[src/rtl/alu_pkg.sv]
// Purpose: shared ALU op codes, FSM encoding and counter widths for the ALU share arbiter.
// Latency: none (declarations only).
// Backpressure: not applicable.
package alu_pkg;

    localparam logic [2:0] ALU_AND = 3'b000;
    localparam logic [2:0] ALU_XOR = 3'b001;
    localparam logic [2:0] ALU_SLL = 3'b010;
    localparam logic [2:0] ALU_ADD = 3'b011;
    localparam logic [2:0] ALU_SUB = 3'b100;
    localparam logic [2:0] ALU_MUL = 3'b101;
    localparam logic [2:0] ALU_SRA = 3'b110;

    // Latency counter width; covers MUL_LAT up to 15.
    localparam int LAT_W = 4;

    typedef enum logic [1:0] {
        ST_IDLE = 2'd0,
        ST_EXEC = 2'd1,
        ST_DONE = 2'd2
    } state_t;

endpackage

[src/rtl/rr_arb2.sv]
// Purpose: two-way round-robin picker; the requester that did not win last time takes a tie.
// Latency: purely combinational.
// Backpressure: none; the caller gates the grant with its own readiness.
module rr_arb2 (
    input  logic [1:0] valid,
    input  logic       last_grant,
    output logic [1:0] grant
);

    // A lone requester wins outright; on a tie the one other than last_grant wins.
    always_comb begin
        grant = valid;
        if (valid == 2'b11) begin
            grant = last_grant ? 2'b01 : 2'b10;
        end
    end

endmodule

[src/rtl/alu_share_arb.sv]
// Purpose: arbitrates two requesters onto one shared combinational ALU and returns tagged results.
// Latency: result valid lat cycles after the accept edge (MUL_LAT for MUL, 1 otherwise).
// Backpressure: rsp_ready_i low holds the result in DONE and keeps both requesters off; ALU_ARB_STATS_EN adds counters.
module alu_share_arb
    import alu_pkg::*;
#(
    parameter int DATA_W  = 32,
    parameter int MUL_LAT = 3,
    parameter int CNT_W   = 16
) (
    input  logic              clk_i,
    input  logic              rst_i,
    input  logic              req0_valid_i,
    output logic              req0_ready_o,
    input  logic [2:0]        req0_ctrl_i,
    input  logic [DATA_W-1:0] req0_a_i,
    input  logic [DATA_W-1:0] req0_b_i,
    input  logic              req1_valid_i,
    output logic              req1_ready_o,
    input  logic [2:0]        req1_ctrl_i,
    input  logic [DATA_W-1:0] req1_a_i,
    input  logic [DATA_W-1:0] req1_b_i,
    output logic [DATA_W-1:0] alu_data1_o,
    output logic [DATA_W-1:0] alu_data2_o,
    output logic [2:0]        alu_ctrl_o,
    input  logic [DATA_W-1:0] alu_result_i,
    output logic              rsp_valid_o,
    input  logic              rsp_ready_i,
    output logic [DATA_W-1:0] rsp_data_o,
    output logic              rsp_id_o,
    output logic              busy_o
`ifdef ALU_ARB_STATS_EN
    ,
    output logic [CNT_W-1:0]  stat_gnt0_o,
    output logic [CNT_W-1:0]  stat_gnt1_o,
    output logic [CNT_W-1:0]  stat_stall_o
`endif
);

    state_t           state_q;
    state_t           state_d;
    logic [LAT_W-1:0] lat_cnt_q;
    logic [LAT_W-1:0] lat_last;
    logic             last_grant_q;
    logic [1:0]       grant;
    logic [1:0]       accept;
    logic             last_exec;

    rr_arb2 u_rr_arb2 (
        .valid      ({req1_valid_i, req0_valid_i}),
        .last_grant (last_grant_q),
        .grant      (grant)
    );

    // Offers are only made while idle, so DONE and a new accept never overlap.
    assign req0_ready_o = (state_q == ST_IDLE) && grant[0];
    assign req1_ready_o = (state_q == ST_IDLE) && grant[1];
    assign accept       = {req1_valid_i && req1_ready_o, req0_valid_i && req0_ready_o};

    // Only MUL is multi-cycle; the latched op code selects the hold time.
    assign lat_last    = (alu_ctrl_o == ALU_MUL) ? LAT_W'(MUL_LAT - 1) : '0;
    assign last_exec   = (state_q == ST_EXEC) && (lat_cnt_q == lat_last);
    assign rsp_valid_o = (state_q == ST_DONE);
    assign busy_o      = (state_q != ST_IDLE);

    // State register.
    always_ff @(posedge clk_i) begin
        if (!rst_i) begin
            state_q <= ST_IDLE;
        end else begin
            state_q <= state_d;
        end
    end

    // Next-state: accept -> hold for the op latency -> wait for the response handshake.
    always_comb begin
        state_d = state_q;
        case (state_q)
            ST_IDLE: if (|accept)     state_d = ST_EXEC;
            ST_EXEC: if (last_exec)   state_d = ST_DONE;
            ST_DONE: if (rsp_ready_i) state_d = ST_IDLE;
            default:                  state_d = ST_IDLE;
        endcase
    end

    // Operand/result registers: latch the winner on accept, capture the ALU on the last EXEC cycle.
    always_ff @(posedge clk_i) begin
        if (!rst_i) begin
            lat_cnt_q    <= '0;
            last_grant_q <= 1'b1;
            alu_data1_o  <= '0;
            alu_data2_o  <= '0;
            alu_ctrl_o   <= '0;
            rsp_data_o   <= '0;
            rsp_id_o     <= 1'b0;
        end else if (|accept) begin
            alu_data1_o  <= accept[1] ? req1_a_i    : req0_a_i;
            alu_data2_o  <= accept[1] ? req1_b_i    : req0_b_i;
            alu_ctrl_o   <= accept[1] ? req1_ctrl_i : req0_ctrl_i;
            rsp_id_o     <= accept[1];
            last_grant_q <= accept[1];
            lat_cnt_q    <= '0;
        end else if (state_q == ST_EXEC) begin
            lat_cnt_q <= lat_cnt_q + LAT_W'(1);
            if (last_exec) begin
                rsp_data_o <= alu_result_i;
            end
        end
    end

`ifdef ALU_ARB_STATS_EN
    logic stall;
    assign stall = (req0_valid_i && !req0_ready_o) || (req1_valid_i && !req1_ready_o);

    // Saturating grant and stall counters.
    always_ff @(posedge clk_i) begin
        if (!rst_i) begin
            stat_gnt0_o  <= '0;
            stat_gnt1_o  <= '0;
            stat_stall_o <= '0;
        end else begin
            if (accept[0] && (stat_gnt0_o != '1)) stat_gnt0_o  <= stat_gnt0_o + CNT_W'(1);
            if (accept[1] && (stat_gnt1_o != '1)) stat_gnt1_o  <= stat_gnt1_o + CNT_W'(1);
            if (stall && (stat_stall_o != '1))    stat_stall_o <= stat_stall_o + CNT_W'(1);
        end
    end
`else
    logic [CNT_W-1:0] stats_unused;
    assign stats_unused = '0;
`endif

endmodule

[config.mk]
export PLATFORM = ihp-sg13g2
export DESIGN_NAME = alu_share_arb
export DESIGN_NICKNAME = d
export VERILOG_FILES = /design/src/rtl/alu_pkg.sv /design/src/rtl/rr_arb2.sv /design/src/rtl/alu_share_arb.sv
export SDC_FILE = /design/constraint.sdc
export NUM_CORES = 1
export LEC_CHECK = 0
export BUFFER_PORTS_ARGS = -buffer_cell sg13g2_buf_2
export CORE_AREA = 20 20 161 233
export CTS_CLUSTER_DIAMETER = 60
export DETAILED_ROUTE_END_ITERATION = 8
export DIE_AREA = 0 0 181 253
export PLACE_DENSITY = 0.68
export SETUP_SLACK_MARGIN = 0.02
export SYNTH_ARGS = -nofsm -noshare
export SYNTH_HDL_FRONTEND = slang
export SYNTH_SLANG_ARGS = --single-unit
[constraint.sdc]
create_clock -name clk_i -period 1 [get_ports clk_i]
set_input_delay 0.05 -clock clk_i [delete_from_list [all_inputs] [get_ports clk_i]]
set_output_delay 0.05 -clock clk_i [all_outputs]
set_load 0.05 [all_outputs]
==> metrics.md, run 1 <==
| Metric | Value |
|---|---|
| Total CTS buffers | `17` |
| Initial DRC Count | `445` |
| Vias/cell | `between 5 and 6` |
| Min Hold Slack | `approximately 0.073 ns` |
| Setup ws final | `-0.197 ns` |
| Top cell type's share of synthesized area | `between 50% and 60%` |
| Largest net degree at the start of global routing | `17` |
| CTS root buf | `buf_8` |
| Violated checks | `max-fanout violations, negative setup slack` |
| Final core utilization | `63.1%` |
| Vias in the first global route | `6717` |
| Seq/Total Area, Yosys | `between 50% and 60%` |
| Startpoint types | `flip-flop` |
| Antenna viol nets, final | `0` |
| Synth area leaders | `dfrbpq_1 55%, a21oi_1 16%, o21ai_1 9.6%` |
| Clock sink count | `about 110` |
| Setup Slack @ Placement | `-0.123 ns` |
| Largest area contributor in the netlist | `dfrbpq_1` |
| Clock Latency Late Sink | `roughly 0.29 ns` |
| Syn. warnings | `1` |
| Max cap viols | `0` |
| Cell variety after synth | `25` |
| Clock H-tree levels | `4` |
| RSZ-0062 raised after global routing | `yes` |
| Synthesized instance count | `between 500 and 600` |
| Max-fanout violation count | `1` |
| Period Utilization, post-route | `120%` |
| Register bit total from synthesis | `about 110` |
| Syn avg cell area | `16.8 um^2` |
| CTS tree | `done` |
| Diodes inserted | `0` |
| CP required | `approximately 1.2 ns` |
| Global-route wire length before repair | `~52000 um` |
| Core area | `between 20000 and 30000 um^2` |
| Commonest cells in the netlist | `168 x a21oi_1, 107 x dfrbpq_1, 101 x o21ai_1` |
| Most frequent cell after synthesis | `a21oi_1` |
| Metal4 Wirelength | `3220 um` |
| Slew Limit Headroom | `about 90%` |
| # fillers | `1364` |
| Tapcells | `0` |
| Routed wire per std cell | `29.7 um` |
| GRT Residual Overflow | `0` |
| Worst Tran Pin Value | `around 0.21 ns` |
| CTS Buffer Depth | `2` |
| CP Class | `reg2reg` |
| Syn Std Cell Area | `between 9000 and 10000 um^2` |
| Via Count | `approximately 6900` |
| Highest metal used | `Metal4` |
| I/O pin count | `between 200 and 300` |
| Final Hold Vio Count | `0` |
| First-pass DRT Iterations | `5` |
| Initial Utilization | `between 30% and 40%` |
| Leakage Power | `889 nW` |
| P per Cell Area | `~960 nW/um^2` |
| Placed cell count | `1007` |
| Share of cells above drive strength 1 | `34.3%` |
| RD Place Congestion | `0.598` |
| Number of cell rows | `between 50 and 60` |
| Pins over their slew limit | `0` |
| Final net count | `~1400` |
| Metal2 Wirelength | `20000 um` |
| CP max FO | `8` |
| Area Overhead vs Synth | `92.8%` |
| Final min period | `1.20 ns` |
| Fmax | `about 840 MHz` |
| Min-delay worst type | `in2reg` |
| GR Util All Layers | `about a tenth` |
| Post-Route WL | `36600 um` |
| Metal3 WL post-DR | `13400 um` |
| Die X | `~180 um` |
| Crit. End Element | `flip-flop` |
| Final setup fails | `about 100` |
| Max VDD drop | `19.3 mV` |
| Placed wire-length estimate | `about 24000 um` |
| Status | `finished with violations` |
| Port Buf Inserts | `274` |
| Die Height | `around 250 um` |
| Initial antenna violation count | `0` |
| Setup TNS Final | `-10.67 ns` |
| DRC | `0` |
| Ys flop type | `dfrbpq_1` |
| Die ar. | `~46000 um^2` |
| CP arrival | `1.37 ns` |
| Setup Skew | `between 0.002 and 0.003 ns` |
| Clock slew seen by the registers of the worst setup and hold paths | `about 0.03 ns` |
| Fin cells | `between 1000 and 1500` |
==> critical path, cell delays in order, from the launching register on <==
cell and delay (ns):
dfrbpq_2 0.19, nor2_2 0.06, buf_2 0.08, nand3_1 0.10, buf_4 0.11, buf_8 0.08, buf_16 0.08, buf_16 0.07
buf_16 0.07, o21ai_1 0.14, a21oi_1 0.07
==> final timing paths <==
check,start,endpoint,slack (ns),cells past startpoint
worst max-delay path,state_q[1]$_SDFFE_PN0P_,alu_data1_o[19]$_SDFFE_PN0P_,-0.20,10
worst min-delay path,req0_valid_i,last_grant_q$_SDFFE_PN1P_,0.07,3
worst max register to register,state_q[1]$_SDFFE_PN0P_,alu_data1_o[19]$_SDFFE_PN0P_,-0.20,10
worst min register to register,alu_data1_o[20]$_SDFFE_PN0P_,alu_data1_o[20]$_SDFFE_PN0P_,0.29,2
==> layout by cell type (no fill, tap or decap), types with 2 or more instances in the layout <==
| master | synthesis | layout |
|---|---|---|
| dlygate4sd3_1 | 0 | 168 |
| buf_2 | 16 | 294 |
| xnor2_1 | 2 | 2 |
| nand2_1 | 70 | 68 |
| buf_16 | 0 | 34 |
| a21oi_2 | 0 | 18 |
| buf_4 | 15 | 14 |
| nor2b_2 | 0 | 2 |
| buf_8 | 12 | 49 |
| nor2_1 | 6 | 6 |
| dfrbpq_1 | 107 | 102 |
| inv_1 | 3 | 8 |
| nand3_1 | 35 | 35 |
| xor2_1 | 4 | 4 |
| a21oi_1 | 168 | 150 |
| o21ai_1 | 101 | 101 |
| nand2_2 | 0 | 2 |
| tiehi | 1 | 107 |
| dfrbpq_2 | 0 | 5 |
| buf_1 | 15 | 53 |
==> state kept, by name, summed over array words and instances (netlist names) <==
signal        cells
lat_cnt_q         4
alu_data1_o      32
last_grant_q      1
rsp_id_o          1
state_q           2
alu_data2_o      32
rsp_data_o       32
alu_ctrl_o        3
==> per-layer routing <==
layer	vias up	track usage (%)
Metal3	397	13.1
Metal2	3164	28.6
Metal5	-	0
Metal1	3309	-
Metal4	0	1.51
==> power breakdown <==
| part | total, W | switching (W) | internal, W |
|---|---|---|---|
| Clock | 0.00383 | 0.00131 | 0.00252 |
| Combinational | 0.00666 | 0.00355 | 0.00311 |
| Sequential | 0.00720 | 0.000288 | 0.00691 |
==> what timing repair did <==
item,4_1_cts,5_1_grt
setup endpoints to repair,106,111
hold endpoints to repair,100,0
gates resized for setup,63,78
setup buffers,59,14
pin swaps,68,94
hold buffers,168,0
==> stage by stage <==
step                      instance area, um^2  total power, W
after floorplan                         10300          0.0102
after global placement                  13500          0.0120
after detailed placement                13500          0.0120
after CTS                               17700          0.0169
after global routing                    18500          0.0184
final                                   18500          0.0177
==> logic make-up (layout without fill, tap and decap cells) <==
family,count (synthesis),after routing,share of synthesized area (%)
compound gates,271,271,25.8
xor+xnor,6,6,0.910
buf+inv,63,622,8.28
flops,107,107,54.8
other cells,1,107,0.0758
simple gates,121,121,10.2
==> final cells by class <==
type | count | area (um^2) | area share [%]
timing repair buffer | 585 | 7870 | 42.7
clock inverter | 5 | 27.2 | 0.147
multi-input combinational | 398 | 3660 | 19.8
clock buffer | 27 | 822 | 4.45
sequential | 107 | 5250 | 28.5
inverter | 5 | 45.4 | 0.246
tie | 107 | 777 | 4.21
No activity file was read; power rests on OpenSTA's default activity.
==> run 2: changes to the inputs <==
CORE_AREA = 20 20 165 226   (was 20 20 161 233)
DIE_AREA = 0 0 185 246   (was 0 0 181 253)
==> run 2 against run 1 <==
  * The run still ends with max-fanout violations, negative setup slack unresolved
  * Cell area is 0.16% lower
  * Combinational power grew 2%
  * Clock power fell by 2%
  * First-iteration DRC count increased by 36%
  * Clock skew up 0.0082 ns
  * Die area fell by 0.62%
  * Setup slack gained 0.059 ns
  * Register-to-register slack better by 0.06 ns
  * Non-clock buffer count increased by 6
  * Power grew 0.13%
  * Critical path type unchanged
  * Critical endpoint is now alu_data2_o[20]$_SDFFE_PN0P_
  * Highest routed layer is now Metal5
==> metrics.md, run 2 (same netlist as run 1, synthesis figures left out) <==
| Metric | Value |
|---|---|
| CTS Buffer Depth | `2` |
| Setup TNS Final | `-8.09 ns` |
| Antenna viol nets, final | `0` |
| Top flop regs | `alu_data1_o x32, alu_data2_o x32, rsp_data_o x32` |
| Worst Tran Pin Value | `between 0.15 and 0.2 ns` |
| Violated checks | `max-fanout violations, negative setup slack` |
| Placed cell count | `slightly above 1000` |
| Final min period | `roughly 1.1 ns` |
| Startpoint types | `flip-flop` |
| Final setup fails | `105` |
| Fin cells | `1230` |
| Die ar. | `approximately 46000 um^2` |
| Min-delay worst type | `in2reg` |
| DRC | `0` |
| Setup Slack @ Placement | `-0.445 ns` |
| Clock H-tree levels | `4` |
| Worst R2R Setup Slack | `-0.14 ns` |
| Tapcells | `0` |
| Commonest non-fill, non-tap cells in the layout | `298 x buf_2, 168 x dlygate4sd3_1, 157 x a21oi_1` |
| Metal4 Wirelength | `roughly 3200 um` |
| CP max FO | `7` |
| RSZ-0062 raised after global routing | `yes` |
| Crit. End Element | `flip-flop` |
| Vias/cell | `5.64` |
| CP Class | `reg2reg` |
| GR Util All Layers | `a little over a tenth` |
| Period Utilization, post-route | `114%` |
| Register Area | `5250 um^2` |
| Max cap viols | `0` |
| Largest net degree at the start of global routing | `17` |
| I/O pin count | `around 280` |
| Busiest grt layer | `Metal2` |
| CTS root buf | `buf_8` |
| Share of cells above drive strength 1 | `approximately a third` |
| Global-route wire length before repair | `52600 um` |
| Port Buf Inserts | `approximately 270` |
| Clock sink count | `107` |
| Metal2 GRT Util | `29.0%` |
| Clock slew seen by the registers of the worst setup and hold paths | `roughly 0.03 ns` |
| First-pass DRT Iterations | `4` |
| Setup Skew | `between 0.01 and 0.015 ns` |
| Pins over their slew limit | `0` |
| Min Hold Slack | `between 0.03 and 0.04 ns` |
| Number of cell rows | `53` |
| CP required | `1.16 ns` |
| Leakage Power | `slightly below 900 nW` |
| Diodes inserted | `0` |
| Routed wire per std cell | `between 20 and 30 um` |
| Die X | `185 um` |
| Final Hold Vio Count | `0` |
| Final net count | `between 1000 and 1500` |
| Via Count | `6932` |
| # fillers | `1347` |
| Core area | `28900 um^2` |
| Final core utilization | `about 64%` |
| Area Overhead vs Synth | `92.5%` |
| Footprint of the multi-input gates | `3620 um^2` |
| CP arrival | `~1.3 ns` |
| Most common cell after layout, fill and taps aside | `buf_2` |
| Metal3 WL post-DR | `around 14000 um` |
| Initial Utilization | `around 33%` |
| Vias in the first global route | `about 6800` |
| CTS tree | `done` |
| Placed wire-length estimate | `24100 um` |
| Post-Route WL | `approximately 37000 um` |
| GRT Residual Overflow | `0` |
| Clock Latency Late Sink | `roughly 0.30 ns` |
| Metal2 Wirelength | `20000 um` |
| Status | `finished with violations` |
| Initial DRC Count | `a little over 600` |
| Initial antenna violation count | `0` |
| Grt Metal4 use | `under 10%` |
| P per Cell Area | `961 nW/um^2` |
| Setup ws final | `-0.138 ns` |
| Fmax | `879 MHz` |
| Total CTS buffers | `17` |
| Metal3 Use GR | `around an eighth` |
| Max-fanout violation count | `1` |
| Max VDD drop | `about 10 mV` |
| Die Height | `approximately 250 um` |
| Slew Limit Headroom | `about 92%` |
| RD Place Congestion | `between 0.5 and 0.6` |
==> run 2: layout make-up <==
class | count | area share (%)
Tie cell | 107 | 4.21
Multi-Input combinational cell | 398 | 19.6
Clock inverter | 5 | 0.148
Inverter | 5 | 0.286
Clock buffer | 17 | 4.07
Timing Repair Buffer | 591 | 43.1
Sequential cell | 107 | 28.5
==> run 2: worst max-delay path, stage by stage (launching register included) <==
cell	delay (ns)
dfrbpq_2	0.20
nor2_2	0.09
nand3_1	0.14
buf_8	0.13
inv_8	0.03
buf_16	0.06
buf_16	0.06
buf_2	0.12
a21oi_1	0.06
a21oi_1	0.11
==> run 2: path summary, 6_finish.rpt <==
kind,startpoint,end,depth (start not counted)
setup reg to reg,state_q[1]$_SDFFE_PN0P_,alu_data2_o[20]$_SDFFE_PN0P_,9
setup / recovery,state_q[1]$_SDFFE_PN0P_,alu_data2_o[20]$_SDFFE_PN0P_,9
hold / removal,req0_ctrl_i[0],alu_ctrl_o[0]$_SDFFE_PN0P_,3
hold reg to reg,alu_data1_o[20]$_SDFFE_PN0P_,alu_data1_o[20]$_SDFFE_PN0P_,2
==> run 2: power breakdown <==
group          switching, W  total [W]  internal (W)
clock               0.00133    0.00374       0.00241
combinational       0.00360    0.00678       0.00317
sequential         0.000290    0.00720       0.00691
==> run 2: what timing repair did <==
item                                    4_1_cts  5_1_grt
hold buffers                                168        0
setup buffers                                36        5
pin swaps                                    95       35
hold endpoints to repair                    101        0
gates resized for setup                      87       36
endpoints found under the setup margin      104      111
==> run 2: metrics by stage <==
| stage | power (W) | instance area, um^2 |
|---|---|---|
| after floorplan | 0.0102 | 10300 |
| after global placement | 0.0121 | 13500 |
| after detailed placement | 0.0122 | 13500 |
| after CTS | 0.0173 | 18100 |
| after global routing | 0.0183 | 18400 |
| final | 0.0177 | 18400 |
==> run 2: per-layer routing <==
metal,vias up,share of wire (%)
Metal2,3218,54
Metal3,407,37
Metal4,2,8.8
Metal1,3305,-
Metal5,-,0.0082
==> run 3: changes to the inputs <==
SKIP_LAST_GASP = 1   (was unset)
==> run 3 against run 2 <==
  * The flow still finishes with violations (max-fanout violations, negative setup slack)
  * Setup slack improved by 0.0028 ns
  * Largest power group unchanged
  * Hold slack improved by 0.0013 ns
  * Maximum frequency increased by 0.25%
==> metrics.md, run 3 (same netlist as run 1, synthesis figures left out) <==
| Metric | Value |
|---|---|
| Metal2 Wirelength | `19900 um` |
| Die Height | `~250 um` |
| Port Buf Inserts | `roughly 270` |
| Fmax | `about 900 MHz` |
| Metal4 Wirelength | `around 3400 um` |
| Initial DRC Count | `around 580` |
| Placed wire-length estimate | `between 20000 and 25000 um` |
| Max cap viols | `0` |
| Critical-path top delay cell | `dfrbpq_2` |
| RD Place Congestion | `~0.58` |
| Setup TNS Final | `-7.42 ns` |
| Startpoint types | `flip-flop` |
| Leakage Power | `~870 nW` |
| I/O pin count | `around 280` |
| Number of cell rows | `53` |
| Final Hold Vio Count | `0` |
| First-pass DRT Iterations | `4` |
| Vias/cell | `approximately 5.6` |
| Setup ws final | `-0.135 ns` |
| Final core utilization | `63.3%` |
| Die ar. | `roughly 46000 um^2` |
| CP Class | `reg2reg` |
| Commonest non-fill, non-tap cells in the layout | `297 x buf_2, 168 x dlygate4sd3_1, 157 x a21oi_1` |
| Post-placement cell area | `between 10000 and 15000 um^2` |
| Post-Route WL | `roughly 37000 um` |
| Worst Tran Pin Value | `0.194 ns` |
| Total CTS buffers | `17` |
| Largest net degree at the start of global routing | `17` |
| CTS Buffer Depth | `2` |
| Violated checks | `max-fanout violations, negative setup slack` |
| Initial Utilization | `between 30 and 40%` |
| Via Count | `between 6000 and 7000` |
| Final net count | `1397` |
| Clock Latency Late Sink | `about 0.3 ns` |
| Period Utilization, post-route | `113%` |
| CP required | `between 1 and 1.5 ns` |
| Clock H-tree levels | `4` |
| Pins over their slew limit | `0` |
| Antenna viol nets, final | `0` |
| Most common cell after layout, fill and taps aside | `buf_2` |
| Worst path cell trace | `buf_8, nand2_2, nand3_1, buf_8, inv_8, buf_16, buf_16, buf_2, a21oi_1, a21oi_1` |
| CP max FO | `7` |
| Crit. End Element | `flip-flop` |
| Metal3 WL post-DR | `approximately 14000 um` |
| Slew Limit Headroom | `between 90 and 100%` |
| CTS tree | `done` |
| Design area | `18300 um^2` |
| Vias in the first global route | `6846` |
| Die X | `185 um` |
| Max VDD drop | `10.2 mV` |
| Share of cells above drive strength 1 | `33.5%` |
| Area Overhead vs Synth | `91.5%` |
| Status | `finished with violations` |
| GR Util All Layers | `a little over a tenth` |
| Setup Slack @ Placement | `-0.445 ns` |
| Clock slew seen by the registers of the worst setup and hold paths | `0.03 ns` |
| Clock sink count | `between 100 and 150` |
| CP max stage delay | `0.19 ns` |
| CTS root buf | `buf_8` |
| Core area | `28900 um^2` |
| Top flop regs | `alu_data1_o x32, alu_data2_o x32, rsp_data_o x32` |
| Diodes inserted | `0` |
| P per Cell Area | `roughly 960 nW/um^2` |
| Final min period | `between 1 and 1.5 ns` |
| Setup Skew | `~0.011 ns` |
| Tapcells | `0` |
| Power Total | `~0.018 W` |
| Final setup fails | `around 110` |
| CP arrival | `approximately 1.3 ns` |
| Global-route wire length before repair | `around 53000 um` |
| Min-delay worst type | `in2reg` |
| DRC | `0` |
| # fillers | `roughly 1400` |
| Routed wire per std cell | `29.9 um` |
| Initial antenna violation count | `0` |
| RSZ-0062 raised after global routing | `yes` |
| Max-fanout violation count | `1` |
| GRT Residual Overflow | `0` |
## run 3: cell types whose count changed in the layout (fill, tap and decap cells not counted)
cell,delta
buf_4,+1
buf_16,-3
buf_1,+1
buf_2,-1
buf_8,+1
## run 3: routing by layer
metal   track usage, %  share of wire, %
Metal4            1.54               9.1
Metal2            29.0                54
Metal5               0             0.068
Metal3            13.3                37
## run 3: what timing repair did
item,in CTS,in global routing
setup endpoints to repair,104,111
setup buffers,36,5
pin swaps,84,40
cloned,0,0
gates resized for setup,83,36
hold buffers,168,0
hold endpoints to repair,101,0
## run 3: worst paths after layout
check                                             startpoint                           end  slack (ns)  depth (start not counted)
worst max register to register     last_grant_q$_SDFFE_PN1P_  alu_data2_o[20]$_SDFFE_PN0P_       -0.13                         10
worst min-delay path                          req0_ctrl_i[0]    alu_ctrl_o[0]$_SDFFE_PN0P_        0.03                          3
worst max-delay path               last_grant_q$_SDFFE_PN1P_  alu_data2_o[20]$_SDFFE_PN0P_       -0.13                         10
worst min register to register  alu_data2_o[22]$_SDFFE_PN0P_  alu_data2_o[22]$_SDFFE_PN0P_        0.29                          2
## run 3: layout make-up
| class | count | area [um^2] | area share (%) |
|---|---|---|---|
| Timing Repair Buffer | 590 | 7850 | 42.8 |
| Clock inverter | 5 | 27.2 | 0.148 |
| Multi-Input combinational cell | 398 | 3620 | 19.7 |
| Clock buffer | 17 | 749 | 4.09 |
| Sequential cell | 107 | 5250 | 28.7 |
| Tie cell | 107 | 777 | 4.24 |
| Inverter | 5 | 52.6 | 0.287 |
## run 3: per-stage QoR
stage               instances  hold slack [ns]
floorplan                 675            0.159
global placement         1005            0.229
detailed placement       1007            0.232
CTS                      1231           0.0213
global route             1229           0.0415
finish                   1229           0.0335
## run 3: worst max-delay path: cells and delay by family (launching register included)
family | cells | cell delay, ns
compound gates | 2 | 0.18
buf+inv | 6 | 0.47
flops | 1 | 0.19
simple gates | 2 | 0.16
## run 3: where the power goes
part | switching (W) | internal [W]
Combinational | 0.00359 | 0.00308
Sequential | 0.000289 | 0.00691
Clock | 0.00133 | 0.00241
Total | 0.00520 | 0.0124
